[src/rtl/rf_addr_port_arbiter_pkg.sv]
// rtl/rf_addr_port_arbiter_pkg.sv - shared types and constants for the address-port arbiter
package rf_addr_port_arbiter_pkg;

    localparam int ADDR_W_DEF = 3;
    localparam int HOLD_W     = 4;

    typedef enum logic [1:0] {
        ST_IDLE = 2'b00,
        ST_OWN0 = 2'b01,
        ST_OWN1 = 2'b10
    } state_t;

endpackage

[src/rtl/rf_addr_port_arbiter_hold_counter.sv]
// rtl/rf_addr_port_arbiter_hold_counter.sv - saturating clearable hold counter with expiry flag
module rr_hold_counter
    import rf_addr_port_arbiter_pkg::*;
#(
    parameter int MAX_HOLD = 4
) (
    input  logic clk,
    input  logic rst_n,
    input  logic clr_i,
    input  logic inc_i,
    output logic expired_o
);

    localparam logic [HOLD_W-1:0] LIMIT = HOLD_W'(MAX_HOLD - 1);

    logic [HOLD_W-1:0] cnt_q, cnt_d;

    // Clear has priority; increments stop at the limit so an uncontested owner never wraps
    always_comb begin
        cnt_d = cnt_q;
        if (clr_i) begin
            cnt_d = '0;
        end else if (inc_i && (cnt_q != LIMIT)) begin
            cnt_d = cnt_q + 1'b1;
        end
    end

    // Counter register
    always_ff @(posedge clk or negedge rst_n) begin
        if (!rst_n) begin
            cnt_q <= '0;
        end else begin
            cnt_q <= cnt_d;
        end
    end

    assign expired_o = (cnt_q == LIMIT);

endmodule

[src/rtl/rf_addr_port_arbiter_mux.sv]
// rtl/rf_addr_port_arbiter_mux.sv - 2:1 register-address mux (0 = D0, 1 = D1)
module rf_addr_mux2 #(
    parameter int W = 3
) (
    input  logic [W-1:0] d0_i,
    input  logic [W-1:0] d1_i,
    input  logic         sel_i,
    output logic [W-1:0] y_o
);

    assign y_o = sel_i ? d1_i : d0_i;

endmodule

[src/rtl/rf_addr_port_arbiter.sv]
// rtl/rf_addr_port_arbiter.sv - round-robin arbiter for the shared register-file write-address port
module rf_addr_port_arbiter
    import rf_addr_port_arbiter_pkg::*;
#(
    parameter int ADDR_W   = ADDR_W_DEF,
    parameter int MAX_HOLD = 4
) (
    input  logic              clk,
    input  logic              rst_n,
    input  logic              req0,
    input  logic [ADDR_W-1:0] addr0,
    input  logic              req1,
    input  logic [ADDR_W-1:0] addr1,
    output logic              gnt0,
    output logic              gnt1,
    output logic              sel,
    output logic [ADDR_W-1:0] addr_out,
    output logic              addr_valid,
    output logic              busy
);

    state_t            state_q, state_d;
    logic              last_winner_q, last_winner_d;
    logic              sel_q, sel_d;
    logic [ADDR_W-1:0] addr_q;
    logic              valid_q;
    logic [ADDR_W-1:0] addr_mux;
    logic              expired;
    logic              enter_own;
    logic              stay_own;

    // Next-state: an owner yields at once when it drops, or after its hold expires while contested
    always_comb begin
        state_d = state_q;
        case (state_q)
            ST_IDLE: begin
                if (req0 && req1) begin
                    state_d = last_winner_q ? ST_OWN0 : ST_OWN1;
                end else if (req0) begin
                    state_d = ST_OWN0;
                end else if (req1) begin
                    state_d = ST_OWN1;
                end
            end
            ST_OWN0: begin
                if (!req0) begin
                    state_d = req1 ? ST_OWN1 : ST_IDLE;
                end else if (req1 && expired) begin
                    state_d = ST_OWN1;
                end
            end
            ST_OWN1: begin
                if (!req1) begin
                    state_d = req0 ? ST_OWN0 : ST_IDLE;
                end else if (req0 && expired) begin
                    state_d = ST_OWN0;
                end
            end
            default: state_d = ST_IDLE;
        endcase
    end

    // Derived next values: select and last winner follow the next owner, hold in IDLE
    always_comb begin
        enter_own     = (state_d != ST_IDLE) && (state_d != state_q);
        stay_own      = (state_d != ST_IDLE) && (state_d == state_q);
        sel_d         = sel_q;
        last_winner_d = last_winner_q;
        if (state_d == ST_OWN0) begin
            sel_d         = 1'b0;
            last_winner_d = 1'b0;
        end else if (state_d == ST_OWN1) begin
            sel_d         = 1'b1;
            last_winner_d = 1'b1;
        end
    end

    rr_hold_counter #(
        .MAX_HOLD (MAX_HOLD)
    ) u_hold (
        .clk       (clk),
        .rst_n     (rst_n),
        .clr_i     (enter_own),
        .inc_i     (stay_own),
        .expired_o (expired)
    );

    // Steered by next-state select so the register captures the incoming owner's address
    rf_addr_mux2 #(
        .W (ADDR_W)
    ) u_mux (
        .d0_i  (addr0),
        .d1_i  (addr1),
        .sel_i (sel_d),
        .y_o   (addr_mux)
    );

    // State and output registers; reset clears any grant immediately
    always_ff @(posedge clk or negedge rst_n) begin
        if (!rst_n) begin
            state_q       <= ST_IDLE;
            last_winner_q <= 1'b1;
            sel_q         <= 1'b0;
            addr_q        <= '0;
            valid_q       <= 1'b0;
        end else begin
            state_q       <= state_d;
            last_winner_q <= last_winner_d;
            sel_q         <= sel_d;
            valid_q       <= (state_d != ST_IDLE);
            if (state_d != ST_IDLE) begin
                addr_q <= addr_mux;
            end
        end
    end

    assign gnt0       = (state_q == ST_OWN0);
    assign gnt1       = (state_q == ST_OWN1);
    assign busy       = (state_q != ST_IDLE);
    assign sel        = sel_q;
    assign addr_out   = addr_q;
    assign addr_valid = valid_q;

endmodule
[config.mk]
export PLATFORM = ihp-sg13g2
export DESIGN_NAME = rf_addr_port_arbiter
export DESIGN_NICKNAME = d
export VERILOG_FILES = /design/src/rtl/rf_addr_port_arbiter_pkg.sv /design/src/rtl/rf_addr_port_arbiter_hold_counter.sv /design/src/rtl/rf_addr_port_arbiter_mux.sv /design/src/rtl/rf_addr_port_arbiter.sv
export SDC_FILE = /design/constraint.sdc
export NUM_CORES = 1
export LEC_CHECK = 0
export ABC_AREA = 1
export BUFFER_PORTS_ARGS = -buffer_cell sg13g2_buf_2
export CORE_AREA = 18 18 81 84
export DETAILED_ROUTE_END_ITERATION = 8
export DIE_AREA = 0 0 99 102
export GPL_ROUTABILITY_DRIVEN = 0
export PLACE_DENSITY = 0.65
export SETUP_SLACK_MARGIN = 0.2
export SYNTH_ARGS = -nofsm -noshare
export SYNTH_HDL_FRONTEND = slang
export SYNTH_SLANG_ARGS = --single-unit
export TNS_END_PERCENT = 100
[constraint.sdc]
create_clock -name clk -period 1.75 [get_ports clk]
set_input_delay 0.35 -clock clk [delete_from_list [all_inputs] [get_ports clk]]
set_output_delay 0.35 -clock clk [all_outputs]
set_load 0.02 [all_outputs]
==> results of run 1 <==
## per-layer routing
| metal | vias to the layer above | wire (um) | global-route usage [%] |
|---|---|---|---|
| Metal5 | - | 0 | 0 |
| Metal4 | 0 | 33 | 0.04701 |
| Metal3 | 10 | 1080 | 5.351 |
| Metal2 | 278 | 1092 | 8.463 |
| Metal1 | 348 | - | - |
## final timing paths
path | startpoint | to | slack (ns) | depth (start not counted)
worst max-delay path | u_hold.cnt_q[0]$_DFFE_PN0P_ | u_hold.cnt_q[0]$_DFFE_PN0P_ | 0.46 | 12
worst min-delay path | addr_out[0]$_DFFE_PN0P_ | addr_out[0]$_DFFE_PN0P_ | 0.32 | 2
worst max register to register | u_hold.cnt_q[0]$_DFFE_PN0P_ | u_hold.cnt_q[0]$_DFFE_PN0P_ | 0.46 | 12
worst min register to register | addr_out[0]$_DFFE_PN0P_ | addr_out[0]$_DFFE_PN0P_ | 0.32 | 2
max in group asynchronous | rst_n | state_q[1]$_DFF_PN0_ | 1.09 | 2
min in group asynchronous | rst_n | addr_out[2]$_DFFE_PN0P_ | 0.40 | 1
## metrics by stage
stage | hold WS [ns] | area [sq um]
after floorplan | 0.2901 | 1276
after global placement | 0.3159 | 1437
after detailed placement | 0.3051 | 1437
after CTS | 0.3253 | 1464
after global routing | 0.3531 | 1464
final | 0.3242 | 1464
## flip-flops by register name, indices dropped and copies added (netlist names)
signal,flops
u_hold.cnt_q,4
addr_valid,1
sel,1
state_q,2
addr_out,3
last_winner_q,1
## logic make-up (layout without fill, tap and decap cells)
logic type / after synthesis / after routing / synth area share, %
AOI/OAI and AO/OA: 6 / 6 / 4.694
xor gates and xnor gates: 3 / 3 / 3.414
buffers and inverters: 14 / 35 / 7.397
DFF: 12 / 12 / 46.09
and+or+nand+nor: 58 / 58 / 38.41
## critical path: stages, from the launching register on
cell      delay [ns]
dfrbpq_1        0.24
nand2_2         0.09
inv_2           0.05
nand3_1         0.14
nor2b_1         0.09
nor2b_1         0.07
nand2_2         0.06
inv_4           0.04
nand2b_2        0.07
inv_4           0.04
nor2_2          0.12
nand3_1         0.11
nand2_1         0.04
## power breakdown
group	internal [mW]	switching [mW]	total, mW
combinational	0.173	0.295	0.468
clock	0.0343	0.0513	0.0857
sequential	0.525	0.0466	0.572
## layout make-up
cell class,count,area share (%)
multi-input cells,67,40.52
flip-flops and latches,12,40.15
repair buffers,18,11.03
inverters,14,6.444
clock buffers,3,1.859
## synthesized netlist by cell type
master	number	area, sq um
nand3_1	13	117.9
nor2_2	2	21.77
xnor2_1	2	29.03
nor2b_1	2	18.14
inv_1	10	54.43
nand2_1	18	130.6
a21oi_2	1	14.52
nor2_1	11	79.83
a21oi_1	2	18.14
nand2_2	4	43.55
dfrbpq_1	12	587.9
inv_2	1	7.258
xor2_1	1	14.52
inv_4	3	32.66
nand2b_2	1	14.52
o21ai_1	3	27.22
nor3_1	7	63.50
==> impl_results.md, run 1 <==
- Tot Pwr: 1.126 mW
- Die Area: 0.01010 sq mm
- Netlist Area Pre-Place: 0.001276 sq mm
- # clock sinks: 12
- Max-Cap Viols: 0
- Placed Instances: 111
- TritonCTS clock tree: done
- RSZ-0062 raised after global routing: false
- Fillers: 279
- Most frequent cells in the layout: buf_2 (20), nand2_1 (18), nand3_1 (13), dfrbpq_1 (12), nor2_1 (11)
- CTS-repair resized insts: 0
- Clock Skew: 0.005324 ns
- Hold_buf cts: 0
- Setup Buffers After CTS: 0
- Wire per inst: 19.35 um
- GR Util All Layers: 3.390%
- Crit path arrival time: 1.34 ns
- Pleak: 162.1 nW
- Tapcells: 0
- DRC: 0
- Clock slew at reported path FFs: 0.07 ns
- Hold Path Class: reg -> reg
- Outcome: finished clean
- Syn Nets: 103
- Std-Cell Rows: 17
- Gr ovfl total: 0
- N_diodes: 0
- Slew margin rel.: 92.61%
- Syn. warnings: 1
- First-pass GRT wire length: 3895 um
- Fin nets: 126
- Largest net degree at the start of global routing: 9
- H-Tree Depth: 1
- Most common cell after layout, fill and taps aside: buf_2
- Fin. Hold Viols: 0
- Worst vdd ir: 7.751 mV
- Sequential element share of the synthesized area: 46.09%
- CP Class: reg -> reg
- Setup crit start kind: register
- Multi-input logic area: 593.3 sq um
- Initial antenna violation count: 0
- Pwr Density: 768.8 mW/mm^2
- Boundary Pins: 18
- Die height: 102 um
- Clock latency on the worst-skew pair: 0.17 ns
- Root Driver: buf_2
- Endpoints failing setup: 0
- Pre-antenna DRT Iters: 4
- Max-fanout violation count: 0
- Netlist cell types: 17
- Share of layout cells above drive strength 1: 28.07%
- Final worst slack: 0.4642 ns
- Die W: 99 um
- Syn avg cell area: 13.72 sq um
- Synth Register Bits: 12
- Setup TNS: 0 ns
- Bufs on Longest Clock Path: 2
- ANT nets after route: 0
- Crit-path max FO: 6
- Routed vias/inst: 5.579
- Port Buffers: 17
- Final non-filler cell total: 114
- Vias: 636
- Area Growth Syn to Fin: 14.79%
- Routed wire length: 2206 um
- CP endpoint kind: register
- Drt first-iter violations: 70
- Tcrit/Tclk final: 73.48%
- Dpl hpwl: 1848 um
- WP data required: 1.81 ns
- Final core utilization: 36.52%
- Num CTS Buffers: 3
- Core area: 0.004010 sq mm
- Max-slew violations: 0
- Pin slew with the least headroom to its limit: 0.1854 ns
- Place WS: 0.3642 ns
- Number of global-route vias before repair: 692
- Synth Instances: 93
- Final Critical Period: 1.286 ns
- Register area: 587.9 sq um
- Fmax: 0.7777 GHz
- Initial core utilization: 31.81%
No activity file was read; power rests on OpenSTA's default activity.
==> inputs of run 2 (changes only) <==
--- a/config.mk
+++ b/config.mk
@@ -5,13 +5,13 @@
 export SDC_FILE = /design/constraint.sdc
 export NUM_CORES = 1
 export LEC_CHECK = 0
-export ABC_AREA = 1
+export ABC_AREA = 0
 export BUFFER_PORTS_ARGS = -buffer_cell sg13g2_buf_2
 export CORE_AREA = 18 18 81 84
 export DETAILED_ROUTE_END_ITERATION = 8
 export DIE_AREA = 0 0 99 102
 export GPL_ROUTABILITY_DRIVEN = 0
-export PLACE_DENSITY = 0.65
+export PLACE_DENSITY = 0.61
 export SETUP_SLACK_MARGIN = 0.2
 export SYNTH_ARGS = -nofsm -noshare
 export SYNTH_HDL_FRONTEND = slang
==> constraint.sdc (replaced) <==
create_clock -name clk -period 1.3 [get_ports clk]
set_input_delay 0.26 -clock clk [delete_from_list [all_inputs] [get_ports clk]]
set_output_delay 0.26 -clock clk [all_outputs]
set_load 0.02 [all_outputs]
==> run 2 against run 1 <==
  * Final area down 1.7%
  * Clock power increased by 37%
  * Combinational power down 18%
  * Total power increased by 4.3%
  * Sequential share of layout area increased by 1.5 points
  * Hold slack worse by 0.038 ns
  * Largest power group unchanged
==> impl_results.md, run 2 <==
- Worst vdd ir: 3.312 mV (was 7.751 mV)
- Netlist Area Pre-Place: 0.001136 sq mm (was 0.001276 sq mm)
- Dpl hpwl: 1704 um (was 1848 um)
- Final non-filler cell total: 98 (was 114)
- Syn Nets: 76 (was 103)
- Gr ovfl total: 0 (unchanged)
- Pwr Density: 815.7 mW/mm^2 (was 768.8 mW/mm^2)
- Setup TNS: 0 ns (unchanged)
- Switching share of power: 25.86% (was 34.90%)
- Pin slew with the least headroom to its limit: 0.1790 ns (was 0.1854 ns)
- Setup crit start kind: register (unchanged)
- Post-synthesis xor/xnor area fraction: 1.278% (was 3.414%)
- Num CTS Buffers: 3 (unchanged)
- Initial core utilization: 28.33% (was 31.81%)
- Vias: 535 (was 636)
- Synth Instances: 66 (was 93)
- Routed wire length: 2192 um (was 2206 um)
- Most common cell after layout, fill and taps aside: buf_2 (unchanged)
- Clock Skew: 0.01076 ns (was 0.005324 ns)
- Fin nets: 110 (was 126)
- Die W: 99 um (unchanged)
- Simple-gate share of the synthesized area: 21.09% (was 38.41%)
- ANT nets after route: 0 (unchanged)
- Yosys top cell area share: 51.76% (was 46.09%)
- Multiplexer share of the synthesized area: 11.18% (was 0%)
- Clock network power share: 9.9% (was 7.6%)
- Syn avg cell area: 17.21 sq um (was 13.72 sq um)
- Tapcells: 0 (unchanged)
- Max reg flops: 4 (unchanged)
- Max-Cap Viols: 0 (unchanged)
- Share of layout cells above drive strength 1: 32.65% (was 28.07%)
- WP data required: 1.35 ns (was 1.81 ns)
- Comb pwr share: 32.6% (was 41.6%)
- Tcrit/Tclk final: 79.06% (was 73.48%)
- Syn. warnings: 1 (unchanged)
- Crit path arrival time: 1.08 ns (was 1.34 ns)
- Placed Instances: 86 (was 111)
- Largest family of logic cells by synthesized area: simple AND/OR/NAND/NOR gates (unchanged)
- Bufs on Longest Clock Path: 2 (unchanged)
- Routed vias/inst: 5.459 (was 5.579)
- Cell taking the most area after synthesis: dfrbpq_1 (unchanged)
- Top cells by count, synth: dfrbpq_1 (12), inv_1 (7), mux2_1 (7) (was nand2_1 (18), nand3_1 (13), dfrbpq_1 (12))
- GR Util All Layers: 3.327% (was 3.390%)
- Complex-gate fraction of the synthesized area: 11.34% (was 4.694%)
- Std-Cell Rows: 17 (unchanged)
- Core area: 0.004010 sq mm (unchanged)
- Largest net degree at the start of global routing: 9 (unchanged)
- Outcome: finished clean (unchanged)
- Die height: 102 um (unchanged)
- Max-fanout violation count: 0 (unchanged)
- Sequential share of power: 57.5% (was 50.8%)
- Max-slew violations: 0 (unchanged)
- Pre-antenna DRT Iters: 3 (was 4)
- Endpoints failing setup: 0 (unchanged)
- # clock sinks: 12 (unchanged)
- Top-count cell post-synth: dfrbpq_1 (was nand2_1)
- First-pass GRT wire length: 3564 um (was 3895 um)
- CP endpoint kind: register (unchanged)
- N_diodes: 0 (unchanged)
- TritonCTS clock tree: done (unchanged)
- Pleak: 165.6 nW (was 162.1 nW)
- Reg with most FFs: u_hold.cnt_q (unchanged)
- Area Growth Syn to Fin: 26.68% (was 14.79%)
- Fin. Hold Viols: 0 (unchanged)
- Slew margin rel.: 92.86% (was 92.61%)
- Die Area: 0.01010 sq mm (unchanged)
- Clock latency on the worst-skew pair: 0.17 ns (about the same)
- Crit-path max FO: 5 (was 6)
- P_sw: 0.3035 mW (was 0.3929 mW)
- RSZ-0062 raised after global routing: false (unchanged)
- Root Driver: buf_2 (unchanged)
- Clock slew at reported path FFs: 0.07 ns (about the same)
- Wire per inst: 22.37 um (was 19.35 um)
- Sequential element share of the synthesized area: 51.76% (was 46.09%)
- Hold_buf cts: 0 (unchanged)
- Netlist cell types: 20 (was 17)
- Boundary Pins: 18 (unchanged)
- Fmax: 0.9730 GHz (was 0.7777 GHz)
- Number of global-route vias before repair: 579 (was 692)
- CP Class: reg -> reg (unchanged)
- Most frequent cells in the layout: buf_2 (21), buf_1 (9), inv_1 (7), mux2_1 (7) (was buf_2 (20), nand2_1 (18), nand3_1 (13), dfrbpq_1 (12), nor2_1 (11))
- Final Critical Period: 1.028 ns (was 1.286 ns)
- Synth Flop Type: dfrbpq_1 (unchanged)
- H-Tree Depth: 1 (unchanged)
- Port Buffers: 17 (unchanged)
- P_int: 0.8700 mW (was 0.7326 mW)
- Main area contributors after synthesis: dfrbpq_1 (52%), mux2_1 (11%), a21oi_1 (4.0%) (was dfrbpq_1 (46%), nand2_1 (10%), nand3_1 (9.2%))
- DRC: 0 (unchanged)
- Synth Register Bits: 12 (unchanged)
- Drt first-iter violations: 46 (was 70)
- Initial antenna violation count: 0 (unchanged)
- Hold Path Class: in -> reg (was reg -> reg)
==> run 2: changes by cell type in the layout (fill, tap and decap cells not counted), moves of 3 or more <==
cell      before  now
nand2_1       18    1
mux2_1         0    7
nor3_1         7    1
inv_4          3    0
inv_1         10    7
nand2_2        4    0
dfrbpq_1      12    6
nand3_1       13    3
a21oi_1        2    5
dfrbpq_2       0    6
nand2b_1       0    3
nor2_1        11    5
nor2b_1        2    5
buf_1          1    9
==> run 2: worst max-delay path: stages, from the launching register on <==
cell      delay [ns]
dfrbpq_2        0.22
nor2b_2         0.13
nand4_1         0.12
nand3_1         0.07
buf_4           0.10
mux2_1          0.16
mux2_1          0.11
==> run 2: layer usage <==
metal	up-vias	wire length, um	global-route usage, %
Metal1	300	-	-
Metal2	231	1420	9.168
Metal3	4	761	4.608
Metal4	0	10	0
Metal5	-	0	0
==> run 2: cell type report <==
| type | count | area (sq um) |
|---|---|---|
| timing repair buffer | 29 | 257.6 |
| inverter | 7 | 38.10 |
| sequential | 12 | 598.8 |
| multi-input combinational | 47 | 517.1 |
| fill | 272 | 2571 |
| clock buffer | 3 | 27.22 |
==> run 2: power by group through the flow <==
| stage | logic, mW | clock network [mW] | registers [mW] |
|---|---|---|---|
| floorplan | 0.197 | 0 | 0.704 |
| global placement | 0.327 | 0 | 0.687 |
| detailed placement | 0.329 | 0 | 0.688 |
| CTS | 0.347 | 0.123 | 0.684 |
| global route | 0.430 | 0.142 | 0.684 |
| finish | 0.382 | 0.117 | 0.675 |
==> run 2: repair_timing <==
action	in CTS	in global routing
endpoints found under the setup margin	3	8
endpoints found under the hold margin	0	0
setup buffers	3	6
pin swaps	2	4
gates resized for setup	2	5
==> run 2: through the flow <==
step           util [%]  cell area [sq um]  total power [mW]  hold slack (ns)  setup WS [ns]
2_1_floorplan         -               1136            0.9004           0.2913         0.2434
3_3_place_gp      32.71               1312             1.014           0.2845         0.1227
3_5_place_dp      32.71               1312             1.018           0.2800        0.08927
4_1_cts           34.39               1379             1.154           0.2786         0.2304
5_1_grt           35.88               1439             1.256           0.2659         0.1604
6_report          35.88               1439             1.174           0.2860         0.2723
==> run 2: cells by family after synthesis <==
| kind of cell | after synthesis |
|---|---|
| buffers and inverters | 7 |
| AOI/OAI and AO/OA | 13 |
| muxes | 7 |
| xor gates and xnor gates | 1 |
| and+or+nand+nor | 26 |
| DFF | 12 |
==> run 2: worst paths after layout <==
kind / startpoint / endpoint / slack [ns] / cells past startpoint
worst max-delay path: u_hold.cnt_q[0]$_DFFE_PN0P_ / addr_out[0]$_DFFE_PN0P_ / 0.27 / 6
worst min-delay path: addr0[2] / addr_out[2]$_DFFE_PN0P_ / 0.29 / 2
worst max register to register: u_hold.cnt_q[0]$_DFFE_PN0P_ / addr_out[0]$_DFFE_PN0P_ / 0.27 / 6
worst min register to register: sel$_DFF_PN0_ / sel$_DFF_PN0_ / 0.29 / 2
max in group asynchronous: rst_n / last_winner_q$_DFFE_PN1P_ / 0.73 / 2
min in group asynchronous: rst_n / u_hold.cnt_q[0]$_DFFE_PN0P_ / 0.31 / 1
==> inputs of run 3 (changes only) <==
==> constraint.sdc (replaced) <==
create_clock -name clk -period 1.08 [get_ports clk]
set_input_delay 0.216 -clock clk [delete_from_list [all_inputs] [get_ports clk]]
set_output_delay 0.216 -clock clk [all_outputs]
set_load 0.02 [all_outputs]
==> run 3 against run 2 <==
  * Clock-buffer cell count did not move
  * Critical path depth unchanged
  * Flip-flop and latch count is the same
  * Critical endpoint is now addr_out[1]$_DFFE_PN0P_
  * Setup slack lost 0.22 ns
  * Clock power increased by 14%
  * Fmax shrank 0.26%
  * Final cell count increased by 20%
==> impl_results.md, run 3 (synthesis gave the netlist of run 2 again) <==
- Root Driver: buf_2 (unchanged)
- Cell Area, Placed: 0.001370 sq mm (was 0.001312 sq mm)
- Worst path buffer plus inverter count: 1 (unchanged)
- CP endpoint kind: register (unchanged)
- CP max-delay cell: dfrbpq_2 (unchanged)
- Die Area: 0.01010 sq mm (unchanged)
- Crit-path max FO: 8 (was 5)
- Tot Pwr: 1.562 mW (was 1.174 mW)
- Max-slew violations: 0 (unchanged)
- RSZ-0062 raised after global routing: true (was false)
- Hold_ws: 0.2409 ns (was 0.2860 ns)
- Routed wire length: 2438 um (was 2192 um)
- Multi-input logic area: 546.1 sq um (was 517.1 sq um)
- Setup TNS: 0 ns (unchanged)
- Final non-filler cell total: 118 (was 98)
- Slew margin rel.: 94.09% (was 92.86%)
- Die height: 102 um (unchanged)
- CP Cell Sequence: nor2b_1 -> a221oi_1 -> nand3_1 -> buf_4 -> mux2_1 -> mux2_1 (was nor2b_2 -> nand4_1 -> nand3_1 -> buf_4 -> mux2_1 -> mux2_1)
- Port Buffers: 17 (unchanged)
- TritonCTS clock tree: done (unchanged)
- Fmax: 0.9705 GHz (was 0.9730 GHz)
- Final Critical Period: 1.030 ns (was 1.028 ns)
- Reg with most FFs: u_hold.cnt_q (unchanged)
- Gr ovfl total: 0 (unchanged)
- # clock sinks: 12 (unchanged)
- Pin slew with the least headroom to its limit: 0.1481 ns (was 0.1790 ns)
- Std-Cell Rows: 17 (unchanged)
- First-pass GRT wire length: 3650 um (was 3564 um)
- Clock latency on the worst-skew pair: 0.16 ns (was 0.17 ns)
- Hold Path Class: in -> reg (unchanged)
- Wire per inst: 20.66 um (was 22.37 um)
- H-Tree Depth: 1 (unchanged)
- Pleak: 153.4 nW (was 165.6 nW)
- Pre-antenna DRT Iters: 4 (was 3)
- CP top delay family: flip-flops (was simple AND/OR/NAND/NOR gates)
- Fin. Hold Viols: 0 (unchanged)
- Placed Instances: 91 (was 86)
- GR Util All Layers: 3.306% (was 3.327%)
- Register area: 598.8 sq um (unchanged)
- Tapcells: 0 (unchanged)
- Final worst slack: 0.04965 ns (was 0.2723 ns)
- Worst vdd ir: 11.33 mV (was 3.312 mV)
- Tcrit/Tclk final: 95.40% (was 79.06%)
- Max reg flops: 4 (unchanged)
- Initial antenna violation count: 0 (unchanged)
- Vias: 602 (was 535)
- Final core utilization: 42.04% (was 35.88%)
- Bufs on Longest Clock Path: 2 (unchanged)
- Clock Skew: 0.008694 ns (was 0.01076 ns)
- Routed vias/inst: 5.102 (was 5.459)
- Most frequent cells in the layout: buf_2 (24), buf_1 (23), mux2_1 (7), dfrbpq_1 (6), dfrbpq_2 (6) (was buf_2 (21), buf_1 (9), inv_1 (7), mux2_1 (7))
- Outcome: finished clean (unchanged)
- DRC: 0 (unchanged)
- Cell area after layout: 0.001686 sq mm (was 0.001439 sq mm)
- Drt first-iter violations: 33 (was 46)
- Largest net degree at the start of global routing: 9 (unchanged)
- Area Growth Syn to Fin: 48.40% (was 26.68%)
- Max-fanout violation count: 0 (unchanged)
- WP data required: 1.12 ns (was 1.35 ns)
- Initial core utilization: 28.33% (unchanged)
- Boundary Pins: 18 (unchanged)
- Crit path arrival time: 1.07 ns (was 1.08 ns)
- Crit path largest cell delay: 0.24 ns (was 0.22 ns)
- ANT nets after route: 0 (unchanged)
- Fin nets: 130 (was 110)
- Cell mode on critical path: mux2_1 (unchanged)
- Hold_buf cts: 0 (unchanged)
- Share of layout cells above drive strength 1: 40.68% (was 32.65%)
- Num CTS Buffers: 3 (unchanged)
- Max-Cap Viols: 0 (unchanged)
- Setup crit start kind: register (unchanged)
- N_diodes: 0 (unchanged)
- Most common cell after layout, fill and taps aside: buf_2 (unchanged)
- Dpl hpwl: 1684 um (was 1704 um)
- Fillers: 261 (was 272)
- Clock slew at reported path FFs: 0.07 ns (about the same)
- Place WS: -0.002162 ns (was 0.08927 ns)
- Number of global-route vias before repair: 611 (was 579)
- Endpoints failing setup: 0 (unchanged)
- Core area: 0.004010 sq mm (unchanged)
- Pwr Density: 927.0 mW/mm^2 (was 815.7 mW/mm^2)
- CP Class: reg -> reg (unchanged)
- Die W: 99 um (unchanged)
==> run 3: cell count changes in the layout (fill, tap and decap cells not counted), sizes merged <==
cell  before  now
buf       32   52
==> run 3: final timing paths <==
check	start	to	slack, ns	cells past startpoint
max	state_q[0]$_DFF_PN0_	addr_out[1]$_DFFE_PN0P_	0.05	6
min	addr0[2]	addr_out[2]$_DFFE_PN0P_	0.24	2
max reg2reg	state_q[0]$_DFF_PN0_	addr_out[1]$_DFFE_PN0P_	0.05	6
min reg2reg	sel$_DFF_PN0_	sel$_DFF_PN0_	0.32	2
max in group asynchronous	rst_n	u_hold.cnt_q[1]$_DFFE_PN0P_	0.57	2
min in group asynchronous	rst_n	addr_out[2]$_DFFE_PN0P_	0.30	1
==> run 3: final cells by class <==
class,instances,share of cell area [%]
inverter,7,2.799
clock buffer,3,1.615
sequential,12,35.52
multi-input combinational,47,32.40
timing repair buffer,49,27.66
==> run 3: report_power, final <==
group	internal, mW	switching [mW]	total, mW
Clock	0.0554	0.0773	0.133
Sequential	0.760	0.0541	0.814
Combinational	0.334	0.281	0.615
Total	1.15	0.413	1.56
==> run 3: what timing repair did <==
action                     4_1_cts  5_1_grt
pin swaps                        8        5
resized for setup                9       13
setup endpoints to repair       11       15
setup buffers                   15        9
==> run 3: per-layer routing <==
| layer | wire length [um] | vias up | share of wire [%] | global-route usage, % |
|---|---|---|---|---|
| Metal2 | 1594 | 249 | 65 | 9.168 |
| Metal5 | 0 | - | 0 | 0 |
| Metal3 | 799 | 10 | 33 | 4.534 |
| Metal1 | - | 343 | - | - |
| Metal4 | 44 | 0 | 1.8 | 0 |
